### config.mk
export PLATFORM = ihp-sg13g2
export DESIGN_NAME = mem_io_bridge
export DESIGN_NICKNAME = d
export VERILOG_FILES = /design/src/rtl/slc3_mmio_pkg.sv /design/src/rtl/mem_io_bridge_hex_driver.sv /design/src/rtl/mem_io_bridge.sv
export SDC_FILE = /design/constraint.sdc
export NUM_CORES = 1
export LEC_CHECK = 0
export BUFFER_PORTS_ARGS = -buffer_cell sg13g2_buf_4
export CORE_MARGIN = 20
export CORE_UTILIZATION = 45
export DETAILED_ROUTE_END_ITERATION = 12
export PLACE_DENSITY = 0.73
export SKIP_CTS_REPAIR_TIMING = 1
export SLEW_MARGIN = 40
export SYNTH_ARGS = -nofsm -noshare
export SYNTH_HDL_FRONTEND = slang
export SYNTH_SLANG_ARGS = --single-unit
### constraint.sdc
create_clock -name clk -period 1.59 [get_ports clk]
set_input_delay 0.3975 -clock clk [delete_from_list [all_inputs] [get_ports clk]]
set_output_delay 0.3975 -clock clk [all_outputs]
set_load 0.01 [all_outputs]
### src/rtl/slc3_mmio_pkg.sv
// Shared constants and types for the SLC-3 memory/IO bridge:
// the I/O register address, seven-segment lookup and read-FSM states.
package slc3_mmio_pkg;

    localparam logic [15:0] IO_ADDR = 16'hFFFF;

    typedef logic [7:0] seg7_t;

    // Active-low segments {dp,g,f,e,d,c,b,a}; dp is always dark.
    localparam seg7_t SEG_LUT [16] = '{
        8'hC0, 8'hF9, 8'hA4, 8'hB0, 8'h99, 8'h92, 8'h82, 8'hF8,
        8'h80, 8'h90, 8'h88, 8'h83, 8'hC6, 8'hA1, 8'h86, 8'h8E
    };

    typedef enum logic {
        IDLE = 1'b0,
        WAIT = 1'b1
    } rd_state_e;

endpackage

### src/rtl/mem_io_bridge_hex_driver.sv
// Four-digit multiplexed seven-segment driver: a free-running scan counter
// selects one nibble of the display register per digit slot.
module hex_driver #(
    parameter int SCAN_W = 16
) (
    input  logic        clk,
    input  logic        reset,
    input  logic [15:0] hex_reg,
    output logic [7:0]  hex_seg_o,
    output logic [3:0]  hex_grid_o
);
    import slc3_mmio_pkg::*;

    logic [SCAN_W-1:0] scan_cnt_q;
    logic [SCAN_W-1:0] scan_cnt_d;
    logic [1:0]        digit;
    logic [3:0]        nibble;

    always_comb begin
        scan_cnt_d = scan_cnt_q + {{(SCAN_W-1){1'b0}}, 1'b1};
        digit      = scan_cnt_q[SCAN_W-1 -: 2];
        nibble     = hex_reg[{digit, 2'b00} +: 4];
        hex_grid_o = ~(4'b0001 << digit);
        hex_seg_o  = SEG_LUT[nibble];
    end

    always_ff @(posedge clk) begin
        if (!reset) begin
            scan_cnt_q <= '0;
        end else begin
            scan_cnt_q <= scan_cnt_d;
        end
    end

endmodule

### src/rtl/mem_io_bridge.sv
// SLC-3 memory-side bridge: routes CPU accesses to BRAM or the switch/hex
// I/O register, returns registered read data, and drives the hex display.
module mem_io_bridge #(
    parameter logic [15:0] IO_ADDR = slc3_mmio_pkg::IO_ADDR,
    parameter int          SCAN_W  = 16
) (
    input  logic        clk,
    input  logic        reset,
    input  logic [15:0] mem_addr,
    input  logic [15:0] mem_wdata,
    input  logic        mem_mem_ena,
    input  logic        mem_wr_ena,
    output logic [15:0] mem_rdata,
    output logic [15:0] bram_addr,
    output logic [15:0] bram_wdata,
    output logic        bram_en,
    output logic        bram_we,
    input  logic [15:0] bram_rdata,
    input  logic [15:0] sw_i,
    output logic [15:0] hex_reg_o,
    output logic [7:0]  hex_seg_o,
    output logic [3:0]  hex_grid_o
);
    import slc3_mmio_pkg::*;

    logic        is_io;
    logic        rd_req;
    logic        io_wr;

    rd_state_e   state_q, state_d;
    logic        src_io_q, src_io_d;
    logic [15:0] mem_rdata_q, mem_rdata_d;
    logic [15:0] hex_reg_q, hex_reg_d;
    logic [15:0] sw_meta_q, sw_meta_d;
    logic [15:0] sw_q, sw_d;

    always_comb begin
        is_io      = (mem_addr == IO_ADDR);
        rd_req     = mem_mem_ena & ~mem_wr_ena;
        io_wr      = mem_mem_ena & mem_wr_ena & is_io;
        bram_addr  = mem_addr;
        bram_wdata = mem_wdata;
        bram_en    = mem_mem_ena & ~is_io;
        bram_we    = bram_en & mem_wr_ena;
    end

    always_comb begin
        state_d     = state_q;
        src_io_d    = src_io_q;
        mem_rdata_d = mem_rdata_q;
        hex_reg_d   = hex_reg_q;
        sw_meta_d   = sw_i;
        sw_d        = sw_meta_q;

        if (io_wr) begin
            hex_reg_d = mem_wdata;
        end

        // Source select is latched with the request so the capture next cycle
        // matches the BRAM's one-cycle read latency.
        case (state_q)
            IDLE: begin
                if (rd_req) begin
                    state_d  = WAIT;
                    src_io_d = is_io;
                end
            end
            WAIT: begin
                mem_rdata_d = src_io_q ? sw_q : bram_rdata;
                if (rd_req) begin
                    src_io_d = is_io;
                end else begin
                    state_d = IDLE;
                end
            end
            default: state_d = IDLE;
        endcase
    end

    always_ff @(posedge clk) begin
        if (!reset) begin
            state_q     <= IDLE;
            src_io_q    <= 1'b0;
            mem_rdata_q <= '0;
            hex_reg_q   <= '0;
            sw_meta_q   <= '0;
            sw_q        <= '0;
        end else begin
            state_q     <= state_d;
            src_io_q    <= src_io_d;
            mem_rdata_q <= mem_rdata_d;
            hex_reg_q   <= hex_reg_d;
            sw_meta_q   <= sw_meta_d;
            sw_q        <= sw_d;
        end
    end

    assign mem_rdata = mem_rdata_q;
    assign hex_reg_o = hex_reg_q;

    hex_driver #(
        .SCAN_W (SCAN_W)
    ) u_hex_driver (
        .clk        (clk),
        .reset      (reset),
        .hex_reg    (hex_reg_q),
        .hex_seg_o  (hex_seg_o),
        .hex_grid_o (hex_grid_o)
    );

endmodule

Word-level counts from Yosys, hierarchy flattened --
Memories as Yosys holds them, arrays and structs flattened. Index checks and enable logic that the tools add are counted.
Operators by class: add/sub/neg operators 1, bitwise gates (word level) 9, shift operators 2, equality and inequality tests 1, multiplexer cells 5, magnitude comparators 1
Operators by type and width (number):
- 16-bit by 1-bit adder with 16-bit output (second input constant) | 1
- 16-bit == test (second input constant) | 1
- 16-bit 2-to-1 mux | 1
- 8-bit 2-to-1 mux | 2
- 16-bit by 5-bit indexed part select with 4-bit output | 1
- 1-bit AND | 5
- 5-bit greater-or-equal comparator (second input constant) | 1
- 4-bit inverter with 5-bit output | 1
- 4-bit inverter | 1
- 1-bit by 2-bit left shift with 4-bit output (first input constant) | 1
- 1-bit 2-to-1 mux | 2
- 1-bit inverter | 2
Storage, ports and cells: memories 1, output and inout bits 78, register bits after elaboration 82, input port bits 68, bits in read-only memories 128, logic and storage cells 27
Memories:
- (no name shown) | depth 16, bits a word 8, read ports 1, clocked after memory_dff 0, wr ports 0, line mem_io_bridge_hex_driver.sv:24 | hex_seg_o = SEG_LUT[nibble];

Longest topological paths before layout --
Gate-level depths: netlist (run 1).
depth in word-level cells 5, gate-level depth with buffers 6, gate-level depth less buffers 4

Hierarchy --
A second synthesis (run 1) with hierarchy kept.
Second synthesis, totals: cell total of the unflattened synthesis 409, area, all modules 7328.2 um^2
Modules (own cells, without submodules):
- mem_io_bridge | instances 1, area each 5392.4 um^2, cells an instance 291, sequential area each 3233.3 um^2
- hex_driver | instances 1, area each 1935.8 um^2, cells an instance 118, sequential area each 783.8 um^2

Worst setup path before layout (run 1) --
Ideal clock, no wire load.
kind input port to output port, start input port mem_addr[11], end output port bram_en, buffers on the path 2, data required time 1192 ps, arrival 1108 ps, path slack 85 ps, stages on the path 5, cells stage by stage nand4_1 or4_2 buf_2 buf_4 and2_1
On the way: longest elaborated chain between the ends 3
RTL lines:
- start, declared | line mem_io_bridge.sv:9 | input logic [15:0] mem_addr,
- 16-bit == test | line mem_io_bridge.sv:38 | is_io = (mem_addr == IO_ADDR);
- 1-bit inverter | line mem_io_bridge.sv:43 | bram_en = mem_mem_ena & ~is_io;
- 1-bit AND | line mem_io_bridge.sv:43
- end, declared | line mem_io_bridge.sv:16 | output logic bram_en,
Every way passes these cells.

Worst setup path in the final report (run 1) --
start register u_hex_driver.scan_cnt_q[14], end output port hex_seg_o[1]
On the way: longest elaborated chain between the ends 5
RTL lines:
- start, declared | line mem_io_bridge_hex_driver.sv:14 | logic [SCAN_W-1:0] scan_cnt_q;
- start signal, assigned | line mem_io_bridge_hex_driver.sv:31 | scan_cnt_q <= scan_cnt_d;
- 16-bit by 5-bit indexed part select with 4-bit output | line mem_io_bridge_hex_driver.sv:22 | nibble = hex_reg[{digit, 2'b00} +: 4];
- 4-bit inverter with 5-bit output (not written as such) | line mem_io_bridge_hex_driver.sv:24
- memory 16 x 8 bit
- 8-bit 2-to-1 mux (not written as such) (2 in series) | line mem_io_bridge_hex_driver.sv:24
- end, declared | line mem_io_bridge.sv:21 | output logic [7:0] hex_seg_o,
Every way passes these cells. The select of a mux whose other input is x is not followed.

==> flow_summary.json, run 1 <==
{
  "period_minus_slack_ps": 1770,
  "core_um2": 15100,
  "setup_viol": 7,
  "hpwl_um": 12500,
  "drive_gt1_share_pct": 27.2,
  "netlist_instances": 389,
  "syn_avg_cell_area_um2": 18.1,
  "finalInstanceArea_um2": 10100,
  "grt_max_degree": 17,
  "fin_nets": 684,
  "track_usage_pct": 7.64,
  "clock_latency_ps": 340,
  "fmax_ghz": 0.566,
  "antenna_found_initial": 0,
  "layout_common_cells": "145 x buf_4, 83 x tiehi, 81 x dfrbpq_1",
  "p_leak_uw": 0.386,
  "cp.depth": 6,
  "worst_pin_slew_ps": 215,
  "crit_chain": "mux4_1 -> buf_8 -> and2_1 -> a22oi_1 -> o21ai_1 -> buf_4",
  "gp_congestion": 0.513,
  "slew_headroom_pct": 91.4,
  "cts_htree_levels": 4,
  "taps": 0,
  "io_pins": 146,
  "syn_to_final_growth_pct": 42.9,
  "grt_pass1_wl_um": 22700,
  "cts_made_buffers": 17,
  "cts_tree": "done",
  "syn_area_um2": 7040,
  "start_util_pct": 46.6,
  "synth_top_flop_cell": "dfrbpq_1",
  "vdd_ir_drop_max_uv": 9120,
  "cts.path.max_buffers": 2,
  "rsz0062_at_grt": "true",
  "vias_per_cell": 5.03,
  "cts-root-buf": "buf_4",
  "die_w_um": 165,
  "tns_ps": -1110,
  "synth_seq_cells": 82,
  "crit_path_start_kind": "flip-flop",
  "drv_fanout": 1,
  "n_antenna_cell": 0,
  "overflow": 0,
  "maxSlewViolCount": 0,
  "drcViolationCount": 0,
  "hold_viol": 0,
  "status": "finished with violations",
  "drtIter0Drc": 153,
  "clkSinkCount": 82,
  "wl_um": 15300,
  "first_global_vias": 3283,
  "drtPass1Iterations": 4,
  "finalCritPeriodShare_pct": 111,
  "final_common_cell": "buf_4",
  "maxCapViolations": 0,
  "hold_path.class": "primary input to flip-flop",
  "path_delay_family": "multiplexers",
  "drt-wirelength-per-cell_um": 24.3,
  "via_count": 3157,
  "p_total_uw": 4490,
  "end_kind": "output pin",
  "cp_num_buf_inv": 2,
  "cp_data_arrival_time_ps": 1370,
  "skew_ps": 2.53,
  "synth_cell_types": 28,
  "die_h_um": 165,
  "max_stage_delay_ps": 310,
  "critical_path_required_ps": 1190,
  "clk_pin_slew_ps": 30,
  "portBuffers": 144,
  "violations": "fanout limit, setup timing",
  "ant_nets": 0,
  "die-area_um2": 27300,
  "ys_seq_area_share_pct": 57.0,
  "reg2reg_depth": 4,
  "fin_ws_ps": -178,
  "dpl-instance-area_um2": 9520,
  "cp_max_fo": 6,
  "yosysWarnings": 1,
  "worstSetupPathType": "flip-flop to output pin",
  "whs_path_depth": 2,
  "placementRows": 32,
  "powerDensity_nw_per_um2": 446,
  "cp_slowest_cell": "mux4_1"
}
## where the power goes
part,switching (uW),internal (uW)
clock,550,785
combinational,125,168
sequential,14.1,2850
total,689,3800
## logic make-up after synthesis
kind of cell	synth area share, %
AO/OA/AOI/OAI	8.50
AND/OR/NAND/NOR	18.7
XOR/XNOR	2.27
other	0.103
multiplexers	6.54
flip-flops	57.0
buffers and inverters	6.83
## layout make-up
cell class,count,area (um^2)
flip-flops and latches,82,4020
clock inverters,14,76.2
inverters,4,21.8
repair buffers,184,2400
multi-input cells,244,2550
fillers,750,5030
tie cells,83,602
clock buffers,17,392
## Yosys cell counts (5+ instances only)
master | count | share of area (%)
a21oi_1 | 37 | 4.8
a22oi_1 | 5 | 0.77
and2_1 | 38 | 4.9
buf_1 | 51 | 5.3
dfrbpq_1 | 82 | 57
mux2_1 | 17 | 4.4
nand2_1 | 11 | 1.1
nand3_1 | 22 | 2.8
nand4_1 | 7 | 1.1
nor2_1 | 33 | 3.4
nor2b_1 | 22 | 2.8
o21ai_1 | 23 | 3.0
xor2_1 | 8 | 1.6
## final timing paths
check	from	end	slack, ps
max	u_hex_driver.scan_cnt_q[14]$_SDFF_PN0_	hex_seg_o[1]	-180
min	sw_i[8]	sw_d[8]$_SDFF_PN0_	210
max reg2reg	u_hex_driver.scan_cnt_q[0]$_SDFF_PN0_	u_hex_driver.scan_cnt_q[15]$_SDFF_PN0_	340
min reg2reg	sw_d[2]$_SDFF_PN0_	sw_q[2]$_SDFF_PN0_	260
## registers in the layout (all words and copies together) (netlist names)
name,cells
hex_reg_o,16
mem_rdata,16
src_io_q,1
state_q,1
sw_d,16
sw_q,16
u_hex_driver.scan_cnt_q,16
## metrics by stage
step / setup WS (ps) / cells / util [%] / hold slack [ps]
floorplan: 84.9 / 471 / - / 249
global placement: 71.6 / 592 / 63.1 / 250
detailed placement: 27.9 / 592 / 63.1 / 252
CTS: -289 / 623 / 66.2 / 201
global route: -273 / 628 / 66.7 / 184
finish: -178 / 628 / 66.7 / 210
## routing by layer
layer   wire [um]  global-route usage [%]  up-vias
Metal5          0                       0        -
Metal4        204                       0        0
Metal3       5540                    10.1       51
Metal2       9500                    21.9     1368
Metal1          -                       -     1738
Note: power is estimated with default switching activity, not from simulation.
==> run 2: changes to the inputs <==
--- a/config.mk
+++ b/config.mk
@@ -5,11 +5,12 @@
 export SDC_FILE = /design/constraint.sdc
 export NUM_CORES = 1
 export LEC_CHECK = 0
+export ABC_AREA = 1
 export BUFFER_PORTS_ARGS = -buffer_cell sg13g2_buf_4
 export CORE_MARGIN = 20
 export CORE_UTILIZATION = 45
 export DETAILED_ROUTE_END_ITERATION = 12
-export PLACE_DENSITY = 0.73
+export PLACE_DENSITY = 0.74
 export SKIP_CTS_REPAIR_TIMING = 1
 export SLEW_MARGIN = 40
 export SYNTH_ARGS = -nofsm -noshare
==> run 2 against run 1 <==
  * The run still ends with fanout limit, setup timing unresolved
  * Highest routed layer unchanged
  * Clock power about the same
  * Synthesized cell count increased by 16%
  * Largest cell class unchanged
  * Register-to-register slack got worse by 220 ps
  * Clock-buffer cell count unchanged
  * Critical endpoint is now hex_seg_o[5]
  * Worst hold slack got worse by 9.2 ps
==> flow_summary.json, run 2 <==
{
  "wl_metal4_um": 338,
  "syn_to_final_growth_pct": 47.1,
  "overflow": 0,
  "cts.path.max_buffers": 2,
  "cts-root-buf": "buf_4",
  "cp_num_buf_inv": 5,
  "core_um2": 14900,
  "n_antenna_cell": 0,
  "clkSinkCount": 82,
  "drv_fanout": 1,
  "synth_top_flop_cell": "dfrbpq_1",
  "dr_wl_metal3_um": 5530,
  "skew_ps": 1.96,
  "layout_common_cells": "145 x buf_4, 86 x inv_1, 83 x tiehi",
  "via_count": 3386,
  "end_kind": "output pin",
  "cts_made_buffers": 17,
  "drive_gt1_share_pct": 28.1,
  "fmax_ghz": 0.538,
  "synth_cell_types": 22,
  "fin_ws_ps": -269,
  "grt_pass1_wl_um": 22200,
  "hold_viol": 0,
  "ys_seq_area_share_pct": 58.3,
  "reg2reg_depth": 10,
  "drcViolationCount": 0,
  "clk_pin_slew_ps": 30,
  "grt_max_degree": 17,
  "rsz0062_at_grt": "true",
  "maxSlewViolCount": 0,
  "path_delay_family": "simple AND/OR/NAND/NOR gates",
  "taps": 0,
  "io_pins": 146,
  "fin_nets": 765,
  "period_minus_slack_ps": 1860,
  "vdd_ir_drop_max_uv": 6020,
  "cp_slowest_cell": "dfrbpq_2",
  "synth.cells.most_frequent": "82 x dfrbpq_1, 78 x inv_1, 69 x nand2_1, 51 x buf_1, 50 x a21oi_1",
  "finalCritPeriodShare_pct": 117,
  "setup_viol": 7,
  "hpwl_um": 12200,
  "worst_pin_slew_ps": 199,
  "final_cells": 709,
  "first_global_vias": 3292,
  "synth_seq_cells": 82,
  "worstSetupPathType": "flip-flop to output pin",
  "syn_avg_cell_area_um2": 15.2,
  "hold_path.class": "primary input to flip-flop",
  "portBuffers": 144,
  "clock_latency_ps": 330,
  "maxCapViolations": 0,
  "cts_tree": "done",
  "slew_headroom_pct": 92.1,
  "crit_chain": "inv_4 -> nor2_2 -> a22oi_1 -> and3_2 -> inv_4 -> nand2_2 -> inv_2 -> buf_2 -> nand2_2 -> a22oi_1 -> buf_4",
  "cp.depth": 11,
  "wl_um": 15000,
  "final_common_cell": "buf_4",
  "gp_congestion": 0.517,
  "p_total_uw": 4530,
  "cp_max_fo": 5,
  "crit_path_start_kind": "flip-flop",
  "start_util_pct": 46.2,
  "dpl.cell_count": 659,
  "antenna_found_initial": 0,
  "drtIter0Drc": 123,
  "violations": "fanout limit, setup timing",
  "syn_area_um2": 6890,
  "synth_most_common_cell": "dfrbpq_1",
  "max_stage_delay_ps": 230,
  "whs_path_depth": 3,
  "yosysWarnings": 1,
  "wl_metal2_um": 9180,
  "cts_htree_levels": 4,
  "powerDensity_nw_per_um2": 447,
  "drt-wirelength-per-cell_um": 21.2,
  "synth_top_area_cell": "dfrbpq_1",
  "drtPass1Iterations": 4,
  "status": "finished with violations",
  "die-area_um2": 26800,
  "p_leak_uw": 0.374,
  "cp_data_arrival_time_ps": 1460,
  "placementRows": 32,
  "vias_per_cell": 4.78,
  "synth_top_area_share_pct": 58.3,
  "netlist_instances": 452,
  "critical_path_required_ps": 1190,
  "ant_nets": 0,
  "die_h_um": 164,
  "yosys-top-cells-area": "dfrbpq_1 58%, nand2_1 7.3%, a21oi_1 6.6%",
  "track_usage_pct": 7.58,
  "die_w_um": 164
}
run 2: changes by cell type after synthesis, moves of 13 or more:
cell,previous run,this run
nor2b_1,22,3
and2_1,38,1
nand2_1,11,69
mux2_1,17,0
nand3_1,22,2
o21ai_1,23,37
inv_1,4,78
a21oi_1,37,50
run 2: logic make-up (layout without fill, tap and decap cells):
logic type,Yosys count,in the layout,synth area share (%)
buf+inv,129,304,11.5
other cells,1,83,0.105
flops,82,82,58.3
simple gates,146,146,17.5
compound gates,94,94,12.6
run 2: layout make-up:
type                            count  area (um^2)
Fill cell                         721         4790
Sequential cell                    82         4020
Timing Repair Buffer              195         2470
Multi-Input combinational cell    240         2130
Tie cell                           83          602
Inverter                           78          443
Clock buffer                       17          392
Clock inverter                     14         76.2
run 2: path summary, 6_finish.rpt:
check / start / end / slack, ps
max reg2reg: u_hex_driver.scan_cnt_q[1]$_SDFF_PN0_ / u_hex_driver.scan_cnt_q[15]$_SDFF_PN0_ / 120
min: sw_i[0] / sw_d[0]$_SDFF_PN0_ / 200
max: u_hex_driver.scan_cnt_q[15]$_SDFF_PN0_ / hex_seg_o[5] / -270
min reg2reg: sw_d[3]$_SDFF_PN0_ / sw_q[3]$_SDFF_PN0_ / 250
run 2: power by group:
group	total [uW]	internal (uW)	switching (uW)
clock network	1350	785	566
logic	303	164	138
registers	2880	2860	17.2
total	4530	3810	721
run 2: metal layers:
metal / track usage (%) / up-vias / share of wire [%]
Metal1: - / 1891 / -
Metal2: 21.8 / 1441 / 61
Metal3: 10.0 / 54 / 37
Metal4: 0 / 0 / 2.2
Metal5: 0 / - / 0
run 2: tightest hold or removal path, stage by stage:
cell,delay (ps)
buf_4,60
nand2_1,30
inv_1,20
run 2: per-stage QoR:
step	setup slack [ps]	utilization (%)	setup TNS, ps	hold WS (ps)	cell area, um^2
2_1_floorplan	130	-	0	241	7480
3_3_place_gp	82.1	63.3	0	243	9440
3_5_place_dp	-14.0	63.3	-14.0	244	9440
4_1_cts	-384	66.4	-2220	186	9910
5_1_grt	-372	67.9	-2230	175	10100
6_report	-269	67.9	-1510	201	10100
